**src/rtl/turbo_pkg.sv**
```systemverilog
// Shared turbo interleaver constants: PB size codes, pair counts and
// interleave steps. The write side and pb_encoder use the same values.
package turbo_pkg;

    // Bit-pair index width that covers the largest PB (2080 pairs).
    localparam int unsigned TURBO_AW = 12;

    typedef enum logic [1:0] {
        PB16    = 2'b00,
        PB136   = 2'b01,
        PB520   = 2'b10,
        PB_RSVD = 2'b11
    } pb_size_e;

    typedef enum logic [1:0] {
        ST_IDLE,
        ST_RUN,
        ST_DRAIN,
        ST_DONE
    } rd_state_e;

    localparam logic [TURBO_AW-1:0] LEN_PB16  = TURBO_AW'(64);
    localparam logic [TURBO_AW-1:0] LEN_PB136 = TURBO_AW'(544);
    localparam logic [TURBO_AW-1:0] LEN_PB520 = TURBO_AW'(2080);

    // Each step is coprime with its length, so k*S mod L visits every index once.
    localparam logic [TURBO_AW-1:0] STEP_PB16  = TURBO_AW'(31);
    localparam logic [TURBO_AW-1:0] STEP_PB136 = TURBO_AW'(33);
    localparam logic [TURBO_AW-1:0] STEP_PB520 = TURBO_AW'(31);

    function automatic logic [TURBO_AW-1:0] pb_len_lut(input pb_size_e sz);
        case (sz)
            PB16:    return LEN_PB16;
            PB136:   return LEN_PB136;
            PB520:   return LEN_PB520;
            default: return '0;
        endcase
    endfunction

    function automatic logic [TURBO_AW-1:0] pb_step_lut(input pb_size_e sz);
        case (sz)
            PB16:    return STEP_PB16;
            PB136:   return STEP_PB136;
            PB520:   return STEP_PB520;
            default: return '0;
        endcase
    endfunction

endpackage

```
**src/rtl/turbo_mod_step.sv**
```systemverilog
// Combinational modular step: nxt = (a + step) mod len, with a, step < len.
// Kept standalone so the write/interleave side can reuse it.
module turbo_mod_step
    import turbo_pkg::*;
#(
    parameter int unsigned AW = TURBO_AW
) (
    input  logic [AW-1:0] a,
    input  logic [AW-1:0] step,
    input  logic [AW-1:0] len,
    output logic [AW-1:0] nxt
);

    logic [AW:0] sum;

    // One extra bit holds the carry; a single conditional subtract folds it back.
    always_comb begin
        sum = {1'b0, a} + {1'b0, step};
        if (sum >= {1'b0, len}) begin
            sum = sum - {1'b0, len};
        end
        nxt = sum[AW-1:0];
    end

endmodule

```
**src/rtl/turbo_rd_addr.sv**
```systemverilog
// Read-side address generator for the turbo interleaver pair RAM.
// Issues a(k) = k*S mod L for k = 0..L-1 under rd_ready back-pressure and
// delays the read enable by the RAM latency to flag output data valid.
module turbo_rd_addr
    import turbo_pkg::*;
#(
    parameter int unsigned AW      = TURBO_AW,
    parameter int unsigned RAM_LAT = 1
) (
    input  logic          clk,
    input  logic          n_rst,
    input  logic          start,
    input  logic [1:0]    pb_size,
    input  logic          rd_ready,
    output logic [AW-1:0] raddr,
    output logic          ren,
    output logic [AW-1:0] pb_len,
    output logic          busy,
    output logic          dout_vld,
    output logic          last,
    output logic          done
);

    localparam int unsigned DW = $clog2(RAM_LAT + 1);

    rd_state_e          state_q, state_d;
    logic [AW-1:0]      a_q, a_d;
    logic [AW-1:0]      k_q, k_d;
    logic [AW-1:0]      len_q, len_d;
    logic [AW-1:0]      step_q, step_d;
    logic [DW-1:0]      dcnt_q, dcnt_d;
    logic               busy_q, busy_d;
    logic               done_q, done_d;
    logic [RAM_LAT-1:0] vld_q, vld_d;
    logic [RAM_LAT-1:0] lst_q, lst_d;

    logic [AW-1:0]      a_nxt;
    logic               k_last;
    pb_size_e           size_e;

    assign size_e = pb_size_e'(pb_size);
    assign ren    = rd_ready && (state_q == ST_RUN);
    assign k_last = (k_q == (len_q - AW'(1)));

    turbo_mod_step #(
        .AW (AW)
    ) u_step (
        .a    (a_q),
        .step (step_q),
        .len  (len_q),
        .nxt  (a_nxt)
    );

    // Next-state logic for the readout FSM, index counter and address.
    // The address is not advanced on the final pair so raddr keeps showing
    // the last issued index until the next PB starts.
    always_comb begin
        state_d = state_q;
        a_d     = a_q;
        k_d     = k_q;
        len_d   = len_q;
        step_d  = step_q;
        dcnt_d  = dcnt_q;
        case (state_q)
            ST_IDLE: begin
                if (start && (size_e != PB_RSVD)) begin
                    state_d = ST_RUN;
                    len_d   = AW'(pb_len_lut(size_e));
                    step_d  = AW'(pb_step_lut(size_e));
                    a_d     = '0;
                    k_d     = '0;
                end
            end
            ST_RUN: begin
                if (ren) begin
                    if (k_last) begin
                        state_d = ST_DRAIN;
                        dcnt_d  = '0;
                    end else begin
                        a_d = a_nxt;
                        k_d = k_q + AW'(1);
                    end
                end
            end
            ST_DRAIN: begin
                if (dcnt_q == DW'(RAM_LAT - 1)) begin
                    state_d = ST_DONE;
                end else begin
                    dcnt_d = dcnt_q + DW'(1);
                end
            end
            default: begin
                state_d = ST_IDLE;
            end
        endcase
        busy_d = (state_d == ST_RUN) || (state_d == ST_DRAIN);
        done_d = (state_d == ST_DONE);
    end

    // Valid/last delay line matching the RAM read latency.
    always_comb begin
        vld_d    = '0;
        lst_d    = '0;
        vld_d[0] = ren;
        lst_d[0] = ren && k_last;
        for (int unsigned i = 1; i < RAM_LAT; i++) begin
            vld_d[i] = vld_q[i-1];
            lst_d[i] = lst_q[i-1];
        end
    end

    // FSM state and registered status outputs; reset aborts any readout.
    always_ff @(posedge clk or negedge n_rst) begin
        if (!n_rst) begin
            state_q <= ST_IDLE;
            a_q     <= '0;
            k_q     <= '0;
            len_q   <= '0;
            step_q  <= '0;
            dcnt_q  <= '0;
            busy_q  <= 1'b0;
            done_q  <= 1'b0;
        end else begin
            state_q <= state_d;
            a_q     <= a_d;
            k_q     <= k_d;
            len_q   <= len_d;
            step_q  <= step_d;
            dcnt_q  <= dcnt_d;
            busy_q  <= busy_d;
            done_q  <= done_d;
        end
    end

    // Delay line registers; cleared by reset so in-flight data is dropped.
    always_ff @(posedge clk or negedge n_rst) begin
        if (!n_rst) begin
            vld_q <= '0;
            lst_q <= '0;
        end else begin
            vld_q <= vld_d;
            lst_q <= lst_d;
        end
    end

    assign raddr    = a_q;
    assign pb_len   = len_q;
    assign busy     = busy_q;
    assign done     = done_q;
    assign dout_vld = vld_q[RAM_LAT-1];
    assign last     = lst_q[RAM_LAT-1];

endmodule

```
**config.mk**
```make
export PLATFORM = asap7
export DESIGN_NAME = turbo_rd_addr
export DESIGN_NICKNAME = d
export VERILOG_FILES = /design/src/rtl/turbo_pkg.sv /design/src/rtl/turbo_mod_step.sv /design/src/rtl/turbo_rd_addr.sv
export SDC_FILE = /design/constraint.sdc
export NUM_CORES = 1
export LEC_CHECK = 0
export ABC_AREA = 1
export BUFFER_PORTS_ARGS = -buffer_cell BUFx2_ASAP7_75t_R
export CAP_MARGIN = 20
export CORE_MARGIN = 3
export CORE_UTILIZATION = 60
export CORNER = TC
export CTS_CLUSTER_SIZE = 20
export DETAILED_ROUTE_END_ITERATION = 6
export MAX_ROUTING_LAYER = M5
export PLACE_DENSITY_LB_ADDON = 0.1
export SLEW_MARGIN = 0
export SYNTH_ARGS = -nofsm -noshare
export SYNTH_HDL_FRONTEND = slang
export SYNTH_SLANG_ARGS = --single-unit
```
**constraint.sdc**
```tcl
# times in ps, capacitances in fF
create_clock -name clk -period 493 [get_ports clk]
set_clock_uncertainty 10 [all_clocks]
set_input_delay 49.3 -clock clk [delete_from_list [all_inputs] [get_ports clk]]
set_output_delay 49.3 -clock clk [all_outputs]
set_load 1 [all_outputs]
```
==> results.ini, run 1 <==
[run_status]
status=completed

[sta]
tightest_slew_ps=158.2
max_freq_mhz=2111
finalMaxSlewViolations=0
whs_ps=3.635
rsz0062_at_grt=false
setup_tns_ps=0
setup_viol=0
layout_min_cycle_time_ps=473.7
fin_ws_ps=19.26
slew_headroom=0.5056
hold_viol_final=0
fin_crit_sh=0.9609

[critical_path]
critPathLaunch=raddr[0]
r2r_start=raddr[0]
worst_r2r_path_depth=15
crit_slowest_cell=DFFASRHQNx1
arrival_ps=499
cp_max_fo=5
crit_chain=NOR2x1, FAx1, INVx2, NAND3x2, AOI21x1, NAND3x1, BUFx3, INVx1, OAI21x1, NAND2x1, AOI21x1, NAND3x2, NAND2x2, NOR2x1, OAI21x1
max_stage_delay_ps=73
critical_path.startpoint_type=flip-flop
cp.required_ps=519
crit_type=flip-flop to flip-flop
end_kind=flip-flop

[floorplan]
pin_count=35
die_area_um2=208.7
initial_utilization=0.6312
die_y_um=14.45
placement_rows=30
die_x_um=14.45
coreArea_um2=67.80

[synth]
yosysTopAreaCell=DFFASRHQNx1
syn_inst=339
async_flop_share=1.000
synth_common_cells=INVx1 (53), DFFASRHQNx1 (36), NOR2x1 (35)
yosys_warnings=1
yosys.cell_count.top_type=INVx1
synth-seq-area-share=0.3189
synthDistinctLibCells=38
synthFlopType=DFFASRHQNx1
synth_top_area_share=0.3189
netlist_area_um2=42.79
syn_avg_cell_area_um2=0.1262
synthTopCellsByArea=DFFASRHQNx1 (32%), OAI21x1 (7.6%), NOR2x1 (7.2%)
synth-seq-cells=36

[cells_and_area]
fin_nets=413
design_area_um2=48.14
final_core_util=0.7101
syn2layout_area_growth_pct=12.51
register_area_um2=13.65
drive_gt1_frac=0.2340
nFillCells=381
num_antenna_cells=0
multi_input_area_um2=24.39

[detailed_routing]
post_drt_wl_per_cell_um=1.833
first_iter_violations=56
routed_via_density=6.307
first_pass_iters=3
num_vias=2939
drc=0
wirelength_um=854
ant_nets=0

[place]
hpwl_um=696
io_buffer_count=26
gp_congestion=0.6188
placed_cell_area_um2=47.17
dp_slack_ps=9.904

[cts]
clockRootBuffer=BUFx2
cts_made_buffers=5
cts_tree=done
h-tree-depth=2
path_clk_slew_ps=36
cts_max_path_buffers=2
clkLatencyLatePin_ps=54
clock-sinks=36

[global_route]
grt_pass1_vias=2690
grt.total_usage=0.06474
grt_pass1_wl_um=1362
grt_max_degree=37
grt_overflow_total=0

[hold_path]
min_from=rd_ready
worstHoldPathType=input port to flip-flop
whs_path_depth=2

[power_and_ir_drop]
powerDensity_nw_per_um2=9996
power.leakage_nw=33.61
peakVddDrop_mv=2.398

[job]
drv_cap=0

placed cells by master, fill, tap and decap left out, drive strengths merged, types with 2 or more instances in the layout:
cell type | netlist | routed
NOR3 | 2 | 2
XOR2 | 9 | 9
AOI21 | 16 | 16
AND4 | 2 | 2
OAI21 | 28 | 28
AOI211 | 2 | 2
TIEHI | 1 | 36
AO22 | 2 | 2
AND2 | 7 | 7
NAND3 | 11 | 11
NAND2 | 37 | 37
OA21 | 9 | 9
DFFASRHQN | 36 | 36
OR3 | 3 | 3
FA | 2 | 2
XNOR2 | 10 | 10
AND3 | 17 | 17
OAI22 | 4 | 4
AO21 | 20 | 20
BUF | 17 | 41
NOR2 | 35 | 35
INV | 65 | 66
TIELO | 1 | 8
sequential cells by signal, summed over array words and instances (netlist names):
| signal | flops |
|---|---|
| step_q | 2 |
| state_q | 2 |
| dout_vld | 1 |
| done | 1 |
| busy | 1 |
| raddr | 12 |
| pb_len | 4 |
| last | 1 |
| k_q | 12 |
per-layer routing:
layer  vias to the layer above  track usage  routed length [µm]
M1                        1147            -                   -
M2                        1608       0.1135                 343
M3                         154      0.09943                 406
M4                          30      0.01943                  86
M5                           0     0.007971                  17
M6                           0            -                   0
M7                           -            -                   0
logic make-up (layout without fill, tap and decap cells):
| group | count (synthesis) | in the layout | share of synthesized area |
|---|---|---|---|
| AND/OR/NAND/NOR | 115 | 115 | 0.2705 |
| AO/OA/AOI/OAI | 83 | 83 | 0.2184 |
| buffers and inverters | 82 | 107 | 0.1090 |
| flip-flops | 36 | 36 | 0.3189 |
| XOR/XNOR | 19 | 19 | 0.07155 |
| adder cells (fa/ha/maj) | 2 | 2 | 0.009540 |
| other | 2 | 44 | 0.002044 |
critical path: cells and delay by family (launching register included):
| family | cells | cell delay (ps) |
|---|---|---|
| and+or+nand+nor | 7 | 178 |
| DFF | 1 | 73 |
| buffers and inverters | 3 | 59 |
| AOI/OAI and AO/OA | 4 | 92 |
| adders and majority gates | 1 | 39 |
layout make-up:
| class | count | area share |
|---|---|---|
| timing repair buffer | 34 | 0.05360 |
| sequential | 36 | 0.2835 |
| multi-input combinational | 219 | 0.5067 |
| clock buffer | 7 | 0.01333 |
| tap | 60 | 0.03634 |
| inverter | 65 | 0.06511 |
| clock inverter | 1 | 0.001514 |
| tie | 44 | 0.03998 |
through the flow:
stage               total power, mW  std cells
global placement             0.4282        455
floorplan                    0.3918        381
finish                       0.4812        466
CTS                          0.4821        464
detailed placement           0.4311        455
global route                 0.5010        466
final timing paths:
kind | slack [ps] | endpoint
setup / recovery | 19 | raddr[8]
hold / removal | 4 | dout_vld
setup reg to reg | 19 | raddr[8]
hold reg to reg | 50 | step_q[0]
max in group asynchronous | 430 | pb_len[5]
min in group asynchronous | 7 | k_q[2]
power by group:
part           internal (mW)  switching (mW)
logic                  0.119           0.167
clock network         0.0216          0.0303
registers              0.109          0.0337
total                  0.250           0.231
repair_timing:
item / in CTS / in global routing
endpoints found under the hold margin: 1 / 0
gates resized for setup: 0 / 1
setup buffers: 0 / 2
hold buffers: 1 / 0
setup endpoints to repair: 0 / 4
Note: power is estimated with default switching activity, not from simulation.
==> inputs of run 2 (changes only) <==
Clock period 493 ps to 530 ps, I/O delays scaled along.
==> results.ini, run 2 (synthesized netlist as in run 1, its figures left out) <==
[run_status]
status=completed

[detailed_routing]
routed_via_density=6.279
first_pass_iters=2
num_vias=2901
drc=0
post_drt_wl_per_cell_um=1.779
ant_nets=0
wirelength_um=822
first_iter_violations=66

[sta]
hold_viol_final=0
slew_headroom=0.4807
finalMaxSlewViolations=0
fin_crit_sh=0.9303
fin_ws_ps=36.94
tightest_slew_ps=166.2
setup_tns_ps=0
setup_viol=0
layout_min_cycle_time_ps=493.1
max_freq_mhz=2028
rsz0062_at_grt=false

[floorplan]
pin_count=35
die_area_um2=208.7
die_x_um=14.45
coreArea_um2=67.80
placement_rows=30
initial_utilization=0.6312
die_y_um=14.45

[cts]
clock-sinks=36
path_clk_slew_ps=36
cts_setup_buffers=0
clkLatencyLatePin_ps=54
postCtsHoldBufs=0
clockRootBuffer=BUFx2
cts_tree=done
cts-resized-gates=0
cts_max_path_buffers=2
h-tree-depth=2
cts_made_buffers=5

[global_route]
grt_max_degree=37
grt.total_usage=0.06372
grt_pass1_vias=2679
grt_pass1_wl_um=1340
grt_overflow_total=0

[place]
hpwl_um=677.5
io_buffer_count=26
gp_congestion=0.5950
dp_slack_ps=43.34

[cells_and_area]
num_antenna_cells=0
drive_gt1_frac=0.2239
register_area_um2=13.65
fin_nets=409
syn2layout_area_growth_pct=11.65
final_common_cell=INVx1
multi_input_area_um2=24.39
mostFrequentLayoutCells=INVx1 (53), DFFASRHQNx1 (36), TIEHIx1 (36), NOR2x1 (35), NAND2x1 (34)
final_core_util=0.7047
nFillCells=404

[power_and_ir_drop]
p_total_uw=443.7
power.leakage_nw=32.92
peakVddDrop_mv=1.984
powerDensity_nw_per_um2=9286

[hold_path]
worstHoldPathType=input port to flip-flop

[critical_path]
crit_type=flip-flop to flip-flop
arrival_ps=518
cp.required_ps=555
cp_max_fo=5
end_kind=flip-flop
critical_path.startpoint_type=flip-flop

[job]
drv_cap=0

-- run 2: worst paths after layout --
path | startpoint | end | slack, ps | cells after the start
worst max-delay path | step_q[0] | raddr[11] | 37 | 15
worst min-delay path | pb_size[1] | pb_len[11] | 5 | 2
worst max register to register | step_q[0] | raddr[11] | 37 | 15
worst min register to register | k_q[8] | k_q[8] | 50 | 1
max in group asynchronous | n_rst | k_q[4] | 459 | 1
min in group asynchronous | n_rst | k_q[2] | 8 | 1
-- run 2: worst max-delay path, stage by stage, from the launching register on --
cell and delay, ps:
DFFASRHQNx1 75, NOR2x1 31, FAx1 37, INVx1 34
NAND2x1 27, NOR2x1 15, OAI21x1 31, NAND2x1 27
NAND2x2 22, NOR2x1 15, OAI21x1 32, AND2x4 29
INVx2 8, AOI21x1 33, NOR2x1 27, OAI21x1 16
-- run 2: where the power goes --
group	switching (mW)	internal, mW	leakage (nW)
Sequential	0.0310	0.102	6.14
Clock	0.0276	0.0186	0.750
Combinational	0.155	0.110	26.0
-- run 2: per-layer routing --
metal,wire (µm),share of wire,GRT usage
M7,0,0,-
M6,0,0,-
M5,14,0.017,0.009489
M4,83,0.10,0.02074
M3,394,0.48,0.09644
M2,330,0.40,0.1105
-- run 2: final cells by class --
type | count | share of cell area
Sequential cell | 36 | 0.2856
Multi-Input combinational cell | 219 | 0.5105
Clock inverter | 1 | 0.001831
Tap cell | 60 | 0.03662
Tie cell | 44 | 0.04028
Timing Repair Buffer | 30 | 0.04699
Clock buffer | 7 | 0.01282
Inverter | 65 | 0.06530
-- run 2: through the flow --
step | instances | hold slack (ps) | area [µm²]
global route | 462 | 0.09790 | 47.78
floorplan | 381 | 21.84 | 44.63
finish | 462 | 5.314 | 47.78
global placement | 454 | 50.01 | 47.08
CTS | 462 | 3.182 | 47.78
detailed placement | 454 | 51.40 | 47.08
